--- config.mk ---
export PLATFORM = asap7
export DESIGN_NAME = serial_payload_tx
export DESIGN_NICKNAME = d
export VERILOG_FILES = /design/src/rtl/serial_payload_tx.sv
export SDC_FILE = /design/constraint.sdc
export NUM_CORES = 1
export LEC_CHECK = 0
export BUFFER_PORTS_ARGS = -buffer_cell BUFx2_ASAP7_75t_R
export CORE_UTILIZATION = 41
export CORNER = TC
export CTS_BUF_LIST = BUFx4_ASAP7_75t_R
export DETAILED_ROUTE_END_ITERATION = 8
export SLEW_MARGIN = 10
export SYNTH_ARGS = -nofsm -noshare
export SYNTH_HDL_FRONTEND = slang
export SYNTH_SLANG_ARGS = --single-unit
export TNS_END_PERCENT = 1
--- constraint.sdc ---
# times in ps, capacitances in fF
create_clock -name clk -period 460 [get_ports clk]
set_input_delay 46 -clock clk [delete_from_list [all_inputs] [get_ports clk]]
set_output_delay 46 -clock clk [all_outputs]
set_load 2 [all_outputs]
--- src/rtl/serial_payload_tx.sv ---
// UART transmitter for a whole multi-byte payload: capture on start, send MSB byte first, LSB bit first.
// Optional even parity bit after bit 7 when SERIAL_TX_PARITY_EN is defined.
module serial_payload_tx #(
    parameter int COMM_CLK_FREQUENCY = 100_000_000,
    parameter int BAUD_RATE          = 115_200,
    parameter int PAYLOAD_BYTES      = 84,
    parameter int STOP_BITS          = 1,
    parameter int GAP_BITS           = 0
) (
    input  logic                                   clk,
    input  logic                                   rstn,
    input  logic                                   start,
    input  logic [8*PAYLOAD_BYTES-1:0]             payload,
    input  logic                                   abort,
    output logic                                   txd,
    output logic                                   busy,
    output logic                                   done,
    output logic [$clog2(PAYLOAD_BYTES+1)-1:0]     byte_idx,
    output logic                                   byte_strobe
);

    localparam int DIV  = (COMM_CLK_FREQUENCY + BAUD_RATE / 2) / BAUD_RATE;
    localparam int CNTW = (DIV > 1) ? $clog2(DIV) : 1;
    localparam int IDXW = $clog2(PAYLOAD_BYTES + 1);
    localparam int PW   = 8 * PAYLOAD_BYTES;

    localparam logic [CNTW-1:0] BAUD_LOAD = CNTW'(DIV - 1);
    localparam logic [3:0]      STOP_LAST = 4'(STOP_BITS - 1);
    localparam logic [3:0]      GAP_LAST  = (GAP_BITS > 0) ? 4'(GAP_BITS - 1) : 4'd0;
    localparam logic [IDXW-1:0] LAST_IDX  = IDXW'(PAYLOAD_BYTES - 1);

    if (DIV < 2) begin : g_bad_div
        $error("serial_payload_tx: bit divider must be at least 2");
    end
    if (STOP_BITS < 1 || STOP_BITS > 2) begin : g_bad_stop
        $error("serial_payload_tx: STOP_BITS must be 1 or 2");
    end
    if (GAP_BITS < 0 || GAP_BITS > 15) begin : g_bad_gap
        $error("serial_payload_tx: GAP_BITS must be 0..15");
    end
    if (PAYLOAD_BYTES < 1 || PAYLOAD_BYTES > 256) begin : g_bad_len
        $error("serial_payload_tx: PAYLOAD_BYTES must be 1..256");
    end

    typedef enum logic [2:0] {
        S_IDLE   = 3'd0,
        S_START  = 3'd1,
        S_DATA   = 3'd2,
        S_STOP   = 3'd3,
        S_GAP    = 3'd4
`ifdef SERIAL_TX_PARITY_EN
        ,
        S_PARITY = 3'd5
`endif
    } state_t;

    state_t            r_state;
    state_t            w_state_next;

    logic [CNTW-1:0]   r_baud_cnt;
    logic [CNTW-1:0]   w_baud_cnt_next;
    logic [3:0]        r_bit_cnt;
    logic [3:0]        w_bit_cnt_next;
    logic [PW-1:0]     r_shadow;
    logic [7:0]        r_tx_byte;
    logic              r_abort;

    logic              r_txd;
    logic              r_busy;
    logic              r_done;
    logic              r_strobe;
    logic [IDXW-1:0]   r_byte_idx;

    logic              w_txd_next;
    logic              w_busy_next;
    logic              w_done_next;
    logic              w_strobe_next;
    logic [IDXW-1:0]   w_byte_idx_next;

    logic              w_bit_end;
    logic              w_last_byte;
    logic              w_abort_any;
    logic              w_accept;
    logic              w_load_next_byte;

    assign w_bit_end   = (r_baud_cnt == '0);
    assign w_last_byte = (r_byte_idx == LAST_IDX);
    // An abort arriving in the very cycle a frame ends still counts.
    assign w_abort_any = r_abort | abort;
    assign w_accept    = (r_state == S_IDLE) && start;
    assign w_load_next_byte = (w_state_next == S_START) &&
                              ((r_state == S_STOP) || (r_state == S_GAP));

    always_ff @(posedge clk or negedge rstn) begin
        if (!rstn) begin
            r_state <= S_IDLE;
        end else begin
            r_state <= w_state_next;
        end
    end

    always_comb begin
        w_state_next = r_state;
        case (r_state)
            S_IDLE: begin
                if (start) begin
                    w_state_next = S_START;
                end
            end
            S_START: begin
                if (w_bit_end) begin
                    w_state_next = S_DATA;
                end
            end
            S_DATA: begin
                if (w_bit_end && (r_bit_cnt == 4'd7)) begin
`ifdef SERIAL_TX_PARITY_EN
                    w_state_next = S_PARITY;
`else
                    w_state_next = S_STOP;
`endif
                end
            end
`ifdef SERIAL_TX_PARITY_EN
            S_PARITY: begin
                if (w_bit_end) begin
                    w_state_next = S_STOP;
                end
            end
`endif
            S_STOP: begin
                if (w_bit_end && (r_bit_cnt == STOP_LAST)) begin
                    if (w_last_byte || w_abort_any) begin
                        w_state_next = S_IDLE;
                    end else if (GAP_BITS > 0) begin
                        w_state_next = S_GAP;
                    end else begin
                        w_state_next = S_START;
                    end
                end
            end
            S_GAP: begin
                if (w_abort_any) begin
                    w_state_next = S_IDLE;
                end else if (w_bit_end && (r_bit_cnt == GAP_LAST)) begin
                    w_state_next = S_START;
                end
            end
            default: begin
                w_state_next = S_IDLE;
            end
        endcase
    end

    // Next values for counters and the registered outputs, all derived from the state transition.
    always_comb begin
        w_baud_cnt_next = r_baud_cnt;
        if (w_state_next == S_IDLE) begin
            w_baud_cnt_next = '0;
        end else if ((r_state == S_IDLE) || w_bit_end) begin
            w_baud_cnt_next = BAUD_LOAD;
        end else begin
            w_baud_cnt_next = r_baud_cnt - CNTW'(1);
        end

        w_bit_cnt_next = r_bit_cnt;
        if ((w_state_next != r_state) || (r_state == S_IDLE)) begin
            w_bit_cnt_next = 4'd0;
        end else if (w_bit_end) begin
            w_bit_cnt_next = r_bit_cnt + 4'd1;
        end

        w_txd_next = 1'b1;
        case (w_state_next)
            S_START:  w_txd_next = 1'b0;
            S_DATA:   w_txd_next = r_tx_byte[w_bit_cnt_next[2:0]];
`ifdef SERIAL_TX_PARITY_EN
            S_PARITY: w_txd_next = ^r_tx_byte;
`endif
            default:  w_txd_next = 1'b1;
        endcase

        w_busy_next   = (w_state_next != S_IDLE);
        w_done_next   = (r_state != S_IDLE) && (w_state_next == S_IDLE);
        w_strobe_next = (w_state_next == S_START) && (r_state != S_START);

        w_byte_idx_next = r_byte_idx;
        if (w_accept) begin
            w_byte_idx_next = '0;
        end else if (w_load_next_byte || w_done_next) begin
            w_byte_idx_next = r_byte_idx + IDXW'(1);
        end
    end

    always_ff @(posedge clk or negedge rstn) begin
        if (!rstn) begin
            r_baud_cnt <= '0;
            r_bit_cnt  <= 4'd0;
            r_abort    <= 1'b0;
            r_txd      <= 1'b1;
            r_busy     <= 1'b0;
            r_done     <= 1'b0;
            r_strobe   <= 1'b0;
            r_byte_idx <= '0;
        end else begin
            r_baud_cnt <= w_baud_cnt_next;
            r_bit_cnt  <= w_bit_cnt_next;
            if (r_state == S_IDLE) begin
                r_abort <= 1'b0;
            end else if (abort) begin
                r_abort <= 1'b1;
            end
            r_txd      <= w_txd_next;
            r_busy     <= w_busy_next;
            r_done     <= w_done_next;
            r_strobe   <= w_strobe_next;
            r_byte_idx <= w_byte_idx_next;
        end
    end

    // Shadow copy: first byte goes straight to the bit register, the rest queue up MSB-first.
    always_ff @(posedge clk) begin
        if (w_accept) begin
            r_tx_byte <= payload[PW-1 -: 8];
            r_shadow  <= payload << 8;
        end else if (w_load_next_byte) begin
            r_tx_byte <= r_shadow[PW-1 -: 8];
            r_shadow  <= r_shadow << 8;
        end
    end

    assign txd         = r_txd;
    assign busy        = r_busy;
    assign done        = r_done;
    assign byte_idx    = r_byte_idx;
    assign byte_strobe = r_strobe;

endmodule

==> flow_summary.toml, run 1 <==
[run_status]
status = "finished, violations left"
violations = "hold timing, setup timing"

[min_path]
hold_class = "in2reg"
hold-path-cell-count = 4

[cts]
insertion_delay_ps = 123
path_clk_slew_ps = 17
cts_tree = "built"
cts.sinks = 701
cts-root-buf = "BUFx4"
cts_buffer_depth = 3
htreeDepth = 4
numCtsBuffers = 130

[critical_path]
crit_chain = "AND5x2 -> BUFx3 -> AND3x1 -> NAND2x1 -> AO32x2 -> NAND2x2 -> NAND2x2 -> BUFx3 -> BUFx6f -> BUFx3 -> BUFx10 -> AOI21x1"
end_kind = "flip-flop"
r2r_end = "r_shadow[600]"
crit_type = "reg2reg"
crit_start = "r_baud_cnt[0]"
regToRegSetupSlack_ps = -3
timing.critical_path.fanout_max = 55
crit_arrival_ps = 565
cp-start-kind = "flip-flop"
reg2reg_from = "r_baud_cnt[0]"
cpMostUsedCell = "BUFx3"
slowest_stage = "DFFASRHQNx1"
crit_end = "r_shadow[600]"
cp_data_required_time_ps = 562
worstRegToRegCells = 12
cp_slowest_stage_delay_ps = 76

[layout]
multiInputGateArea_sq_um = 227.8
drive_above_1_share = 0.6233
regArea_sq_um = 206.9
fin_area_sq_um = 671.5
fillers = 5285
final_nets = 6359
mostFrequentLayoutCells = "2543 x BUFx2, 673 x NAND2x1, 672 x DFFHQNx1"
final_common_cell = "BUFx2"
synthToLayoutAreaGrowth_pct = 46.07
num_antenna_cells = 0

[drt]
routed_wl_um = 12830
vias = 41320
vias_per_cell = 6.787
drt_iter0_drc = 1233
drc = 0
final_antenna_net_count = 0
dr.pass1.iters = 4
wl_per_cell_um = 2.108

[sta]
hold_viol = 61
finalSetupViolCount = 5
worst_slack_ps = -3.434
finClkSkew_ps = 8.777
slew_viol_final = 0
worstMarginPinSlew_ps = 232.9
fin_tns_setup_ps = -12.09
slew-limit-headroom = 0.2722
timing.fmax_ghz = 2.158
rsz0062_at_grt = "yes"
fin_crit_sh = 1.007
fin_crit_ps = 463.4
timing.hold.ws_ps = -30.21

[global_routing]
grt_pass1_vias = 33860
grt_util_all_layers = 0.1098
grt_pass1_wl_um = 17890
overflow = 0
grt_max_degree = 117

[die]
io_pins = 687
fp.dieW_um = 35.48
initial_utilization = 0.4141
die_y_um = 35.48
placementRows = 123
die-area_sq_um = 1259
coreArea_sq_um = 1110

[pwr]
p_sw_mw = 3.137
powerDensity_nw_per_um2 = 13170
switching_share = 0.3547
p_int_mw = 5.706
combPwrFrac = 0.412
pwr-share-clk = 0.167
p_seq_frac = 0.421
p_leak_nw = 650.0
peakVddDrop_v = 0.005303

[synth]
synth_top_cell_by_area = "DFFHQNx1"
postSynthAreaPerCell_sq_um = 0.1454
synth_seq_cells = 701
syn_area_sq_um = 459.7
synthArstFlopShare = 0.04137
netlist_instances = 3162
synthFlopType = "DFFHQNx1"
synth.distinct_cells = 35
synthTopCellsByArea = "DFFHQNx1 43%, AOI21x1 17%, OA211x2 17%"
yosysWarnings = 1
synth_top_area_frac = 0.4263
ys_seq_area_frac = 0.4502

[place]
placed_area_sq_um = 508.0
pre_cts_slack_ps = 1.506
dpl.hpwl_um = 8048
place_congestion = 0.5666
portBuffers = 686

[flow_run]
max_cap_violations = 0
[stage by stage]
| step | std cells | utilization | total power, mW |
|---|---|---|---|
| detailed placement | 3972 | 0.4576 | 6.823 |
| floorplan | 3190 | - | 6.438 |
| finish | 6087 | 0.6049 | 8.844 |
| CTS | 5044 | 0.5333 | 8.458 |
| global route | 6087 | 0.6049 | 9.166 |
| global placement | 3972 | 0.4576 | 6.802 |
[kinds of logic (layout without fill, tap and decap cells)]
| family | Yosys count | count (layout) | share of synthesized area |
|---|---|---|---|
| compound gates | 1382 | 1382 | 0.3507 |
| simple gates | 735 | 735 | 0.1422 |
| flops | 701 | 701 | 0.4502 |
| buf+inv | 336 | 2925 | 0.05436 |
| xor+xnor | 7 | 7 | 0.002442 |
| other cells | 1 | 29 | 0.00009515 |
[worst min path at each step]
stage | startpoint | endpoint | slack (ps)
after floorplan | rstn | txd | 19
after global placement | r_shadow[347] | r_shadow[347] | 51
after detailed placement | r_shadow[224] | r_shadow[224] | 52
after CTS | payload[155] | r_shadow[163] | -44
after global routing | payload[61] | r_shadow[69] | -44
final | payload[97] | r_shadow[105] | -30
[synth_stat cells (2+ instances only)]
master,count
BUFx4f,2
AO21x1,7
INVx1,35
DFFASRHQNx1,29
NAND2x2,2
NOR2x1,7
BUFx6f,6
AO221x1,3
NAND2x1,673
OR2x2,6
BUFx3,68
AND5x2,3
AOI21x1,668
BUFx2,224
XNOR2x2,6
AND4x1,6
AND3x1,18
NAND3x1,2
AND2x2,11
OR3x1,4
OR4x1,2
DFFHQNx1,672
OA211x2,667
OAI21x1,5
OA21x2,12
AO32x1,15
[cell type report]
| type | count | share of cell area |
|---|---|---|
| clock inverters | 26 | 0.002454 |
| multi-input cells | 2124 | 0.3392 |
| flip-flops and latches | 701 | 0.3082 |
| tie cells | 29 | 0.001889 |
| inverters | 36 | 0.002562 |
| repair inverters | 2 | 0.0003257 |
| repair buffers | 2659 | 0.3012 |
| clock buffers | 202 | 0.03070 |
| well taps | 308 | 0.01338 |
[what timing repair did]
item | 4_1_cts | 5_1_grt
gates cloned | 0 | 14
hold buffers | 841 | 1016
pin swaps | 1 | 33
endpoints found under the setup margin | 104 | 417
endpoints found under the hold margin | 714 | 414
gates resized for setup | 5 | 35
setup buffers | 3 | 13
[sequential cells by signal (all words and copies together) (netlist names)]
signal and cells:
r_abort 1, byte_strobe 1, r_tx_byte 8, r_shadow 664, byte_idx 7, r_state 3, txd 1, busy 1
done 1, r_baud_cnt 10, r_bit_cnt 4
[worst max-delay path, delay by kind of cell (launching register included)]
kind            cells  cell delay (ps)
compound gates      2               69
buf+inv             5              130
simple gates        5              124
flops               1               76
[power groups by stage]
| stage | clock, mW | combinational (mW) | sequential, mW |
|---|---|---|---|
| after floorplan | 0 | 2.73 | 3.71 |
| after global placement | 0 | 3.01 | 3.79 |
| after detailed placement | 0 | 3.03 | 3.79 |
| after CTS | 1.50 | 3.24 | 3.72 |
| after global routing | 1.57 | 3.83 | 3.77 |
| final | 1.48 | 3.64 | 3.72 |
[routing by layer]
layer / routed length, um / vias up / track usage
M1: - / 16400 / -
M7: 0 / - / 0
M6: 0 / 0 / 0
M5: 691 / 0 / 0.04316
M2: 4801 / 21970 / 0.2617
M4: 1320 / 574 / 0.03551
M3: 6020 / 2370 / 0.2014
Power figures use the tool's default switching activity.
==> inputs of run 2 (changes only) <==
CELL_PAD_IN_SITES_DETAIL_PLACEMENT = 1   (was not set)
CELL_PAD_IN_SITES_GLOBAL_PLACEMENT = 1   (was not set)
PLACE_DENSITY_LB_ADDON = 0.1   (was not set)
==> flow_summary.toml, run 2 (synthesis gave the netlist of run 1 again) <==
[run_status]
status = "finished, violations left"
violations = "hold timing, setup timing"

[cts]
cts-root-buf = "BUFx4"
numCtsBuffers = 131
path_clk_slew_ps = 17
cts_buffer_depth = 3
htreeDepth = 4
cts.sinks = 701
cts_tree = "built"
insertion_delay_ps = 124

[die]
die_y_um = 35.48
placementRows = 123
initial_utilization = 0.4141
die-area_sq_um = 1259
coreArea_sq_um = 1110
fp.dieW_um = 35.48
io_pins = 687

[place]
place_congestion = 0.5805
dpl.hpwl_um = 8853
placed_area_sq_um = 509.2
portBuffers = 686
place_inst = 3984

[global_routing]
grt_max_degree = 173
grt_pass1_wl_um = 20010
grt_util_all_layers = 0.1233
grt_pass1_vias = 36770
overflow = 0

[sta]
slew_viol_final = 0
timing.hold.ws_ps = -26.96
hold_viol = 66
rsz0062_at_grt = "yes"
slew-limit-headroom = 0.2770
finClkSkew_ps = 9.758
worstMarginPinSlew_ps = 231.4
worst_slack_ps = -15.72
fin_tns_setup_ps = -590.8
fin_crit_ps = 475.7
fin_crit_sh = 1.034
finalSetupViolCount = 109
timing.fmax_ghz = 2.102

[pwr]
p_leak_nw = 649.0
pwr-share-clk = 0.168
combPwrFrac = 0.414
p_seq_frac = 0.418
switching_share = 0.3661
peakVddDrop_v = 0.004852
powerDensity_nw_per_um2 = 13370
p_sw_mw = 3.284
p_int_mw = 5.685
power_mw = 8.969

[drt]
drc = 0
vias_per_cell = 7.144
dr.pass1.iters = 5
drt_iter0_drc = 1030
vias = 43510
wl_per_cell_um = 2.665
final_antenna_net_count = 0
routed_wl_um = 16230

[layout]
instances_no_fill = 6090
largest_reg_flops = 664
num_antenna_cells = 0
largest-register = "r_shadow"
fin_area_sq_um = 671.0
final_common_cell = "BUFx2"
final_nets = 6362
fillers = 8531
drive_above_1_share = 0.6237
reg_top3 = "r_shadow (664), r_baud_cnt (10), r_tx_byte (8)"
synthToLayoutAreaGrowth_pct = 45.96
mostFrequentLayoutCells = "2547 x BUFx2, 673 x NAND2x1, 672 x DFFHQNx1"

[critical_path]
cpMostUsedCell = "NAND2x2"
end_kind = "flip-flop"
slowest_stage = "DFFASRHQNx1"
worstRegToRegCells = 11
crit_family = "simple AND/OR/NAND/NOR gates"
crit_start = "r_baud_cnt[4]"
crit_arrival_ps = 575
r2r_end = "r_shadow[464]"
regToRegSetupSlack_ps = -16
crit_chain = "AND5x2 -> BUFx3 -> AND3x1 -> NAND2x1 -> AO32x2 -> NAND2x2 -> NAND2x2 -> BUFx16f -> BUFx6f -> BUFx10 -> AOI21x1"
cp_slowest_stage_delay_ps = 70
cp-start-kind = "flip-flop"
cp_data_required_time_ps = 559
path_buf_inv = 4
crit_type = "reg2reg"
reg2reg_from = "r_baud_cnt[4]"
timing.critical_path.fanout_max = 67

[min_path]
hold_start = "payload[351]"
hold_end = "r_shadow[359]"
hold-path-cell-count = 4
hold_class = "in2reg"

[flow_run]
max_cap_violations = 0
run 2: cell count changes in the layout (fill, tap and decap cells not counted), moves of 2 or more:
cell	before	now
BUFx12f	8	10
BUFx10	12	7
BUFx16f	6	2
BUFx2	2543	2547
INVx2	20	22
BUFx4	202	204
BUFx8	2	4
INVx3	3	1
BUFx3	56	61
run 2: layout make-up:
class / instances / area [sq um] / area share
Clock buffer: 204 / 20.82 / 0.03103
Clock inverter: 25 / 1.531 / 0.002282
Inverter: 36 / 1.720 / 0.002564
Multi-Input combinational cell: 2124 / 227.8 / 0.3395
Sequential cell: 701 / 206.9 / 0.3084
Tap cell: 308 / 8.981 / 0.01339
Tie cell: 29 / 1.268 / 0.001891
Timing Repair Buffer: 2663 / 201.9 / 0.3009
run 2: worst max-delay path by stage:
stage / end / slack [ps] / cells past startpoint
final: r_shadow[464] / -16 / 11
after global routing: r_shadow[8] / -17 / 10
after CTS: r_shadow[237] / 2 / 10
after detailed placement: r_shadow[12] / 3 / 9
after global placement: r_shadow[11] / 10 / 9
after floorplan: r_shadow[592] / 55 / 11
run 2: power groups by stage:
stage	clock, mW	combinational, mW	sequential (mW)
floorplan	0	2.73	3.71
global placement	0	3.02	3.78
detailed placement	0	3.07	3.79
CTS	1.50	3.28	3.72
global route	1.58	3.88	3.78
finish	1.51	3.72	3.75
run 2: metal layers:
metal / GRT usage / wire length, um
M5: 0.04824 / 892
M2: 0.2691 / 5491
M7: 0 / 10
M3: 0.2477 / 8502
M4: 0.03880 / 1332
M6: 0 / 0
run 2: through the flow:
| step | hold slack, ps | utilization | setup slack (ps) |
|---|---|---|---|
| 2_1_floorplan | 19.33 | - | 54.73 |
| 3_3_place_gp | 51.40 | 0.4587 | 10.21 |
| 3_5_place_dp | 52.11 | 0.4587 | 2.752 |
| 4_1_cts | -41.87 | 0.5343 | 1.812 |
| 5_1_grt | -41.15 | 0.6044 | -17.00 |
| 6_report | -26.96 | 0.6044 | -15.72 |
run 2: timing repair:
item                                    4_1_cts  5_1_grt
hold buffers                                845     1016
setup buffers                                 0        6
endpoints found under the setup margin        0      455
gates resized for setup                       0       36
hold endpoints to repair                    711      408
run 2: worst min-delay path: cells and delay by family:
family          cells  cell delay, ps
compound gates      2              32
buf+inv             1              17
simple gates        1              12
==> inputs of run 3 (changes only) <==
SETUP_SLACK_MARGIN = 10.0   (was not set)
clock period = 411 ps   (was 460 ps; I/O delays follow)
==> flow_summary.toml, run 3 (synthesis gave the netlist of run 1 again) <==
[run_status]
status = "finished, violations left"
violations = "hold timing, setup timing"

[die]
coreArea_sq_um = 1110
initial_utilization = 0.4141
placementRows = 123
fp.dieW_um = 35.48
io_pins = 687
die_y_um = 35.48
die-area_sq_um = 1259

[sta]
fin_crit_sh = 1.064
fin_tns_setup_ps = -8286
finalSetupViolCount = 649
hold_viol = 49
finClkSkew_ps = 8.851
slew-limit-headroom = 0.08168
slew_viol_final = 0
rsz0062_at_grt = "yes"
timing.hold.ws_ps = -32.89
fin_crit_ps = 437.1
timing.fmax_ghz = 2.288
worstMarginPinSlew_ps = 293.9
worst_slack_ps = -26.11

[drt]
vias_per_cell = 7.145
wl_m2_um = 5765
dr.pass1.iters = 4
drt_iter0_drc = 1220
vias = 44360
wl_m4_um = 1599
final_antenna_net_count = 0
m3_length_um = 9004
wl_per_cell_um = 2.776
routed_wl_um = 17240
drc = 0

[critical_path]
crit_type = "reg2reg"
cp_slowest_stage_delay_ps = 62
crit_arrival_ps = 543
cp-start-kind = "flip-flop"
end_kind = "flip-flop"
regToRegSetupSlack_ps = -26
crit_chain = "BUFx3 -> AND4x1 -> AND4x2 -> BUFx3 -> AO221x1 -> NAND2x2 -> NAND2x2 -> BUFx6f -> INVx6 -> BUFx6f -> OA211x2 -> AOI21x1"
cp_data_required_time_ps = 517
slowest_stage = "DFFASRHQNx1"
timing.critical_path.fanout_max = 45

[pwr]
power_mw = 10.70
peakVddDrop_v = 0.004666
powerDensity_nw_per_um2 = 15440
p_leak_nw = 697.4

[cts]
cts-root-buf = "BUFx4"
htreeDepth = 4
insertion_delay_ps = 122
cts_tree = "built"
cts_buffer_depth = 3
path_clk_slew_ps = 18
numCtsBuffers = 131
cts.sinks = 701

[flow_run]
max_cap_violations = 0

[layout]
mostFrequentLayoutCells = "2575 x BUFx2, 672 x NAND2x1, 672 x DFFHQNx1"
synthToLayoutAreaGrowth_pct = 50.73
largest_reg_flops = 664
drive_above_1_share = 0.6316
num_antenna_cells = 0
largest-register = "r_shadow"
final_nets = 6482
reg_top3 = "r_shadow (664), r_baud_cnt (10), r_tx_byte (8)"
final_util = 0.6242
final_common_cell = "BUFx2"

[place]
place_congestion = 0.5722
pre_cts_slack_ps = -20.78
portBuffers = 686
dpl.hpwl_um = 8825

[global_routing]
overflow = 0
grt_max_degree = 142
grt_util_all_layers = 0.1236
grt_pass1_wl_um = 19920
grt_pass1_vias = 36550

[min_path]
hold_class = "in2reg"
-- run 3: changes by cell type in the layout (fill, tap and decap cells not counted), sizes merged --
| cell | delta |
|---|---|
| INV | +9 |
| BUF | +110 |
-- run 3: power by group --
part           total (mW)  leakage [nW]  internal [mW]  switching [mW]
registers            4.21           155           3.57           0.634
logic                4.81           517           2.37            2.44
clock network        1.68          25.3          0.872           0.805
-- run 3: final cells by class --
cell class / instances / area, sq um
Tap cell: 308 / 8.981
Fill cell: 8592 / 417.2
Tie cell: 29 / 1.268
Inverter: 36 / 1.750
Multi-Input combinational cell: 2124 / 228.0
Sequential cell: 701 / 206.9
Clock buffer: 199 / 20.31
Timing Repair Buffer: 2778 / 223.3
Clock inverter: 29 / 1.750
Timing Repair inverter: 5 / 0.6415
-- run 3: worst paths after layout --
path | cells after the start | from | end
worst max-delay path | 12 | r_baud_cnt[0] | r_shadow[247]
worst min-delay path | 4 | payload[381] | r_shadow[389]
worst max register to register | 12 | r_baud_cnt[0] | r_shadow[247]
worst min register to register | 1 | r_shadow[84] | r_shadow[84]
max in group asynchronous | 6 | rstn | txd
min in group asynchronous | 6 | rstn | byte_idx[1]
-- run 3: per-layer routing --
layer  part of all wire  GRT usage  vias to the layer above
M7                    0          0                        -
M6                    0          0                        2
M5                0.050    0.05180                        2
M4                0.093    0.04243                      616
M3                 0.52     0.2364                     2681
M2                 0.33     0.2774                    24420
M1                    -          -                    16640
-- run 3: stage by stage --
step | std cells | area (sq um) | hold WS, ps
floorplan | 3190 | 461.0 | 14.43
global placement | 4006 | 512.4 | 51.46
detailed placement | 4006 | 512.4 | 52.10
CTS | 5099 | 599.6 | -48.31
global route | 6209 | 692.9 | -45.67
finish | 6209 | 692.9 | -32.89
-- run 3: repair_timing --
item,4_1_cts,5_1_grt
pin swaps,8,54
endpoints found under the hold margin,712,564
hold buffers,852,1037
resized for setup,29,167
setup buffers,8,33
endpoints found under the setup margin,649,661
gates cloned,5,40
-- run 3: worst max-delay path: cells and delay by family (launching register included) --
family	cells	cell delay, ps
compound gates	3	110
buf+inv	5	110
simple gates	4	113
flops	1	62
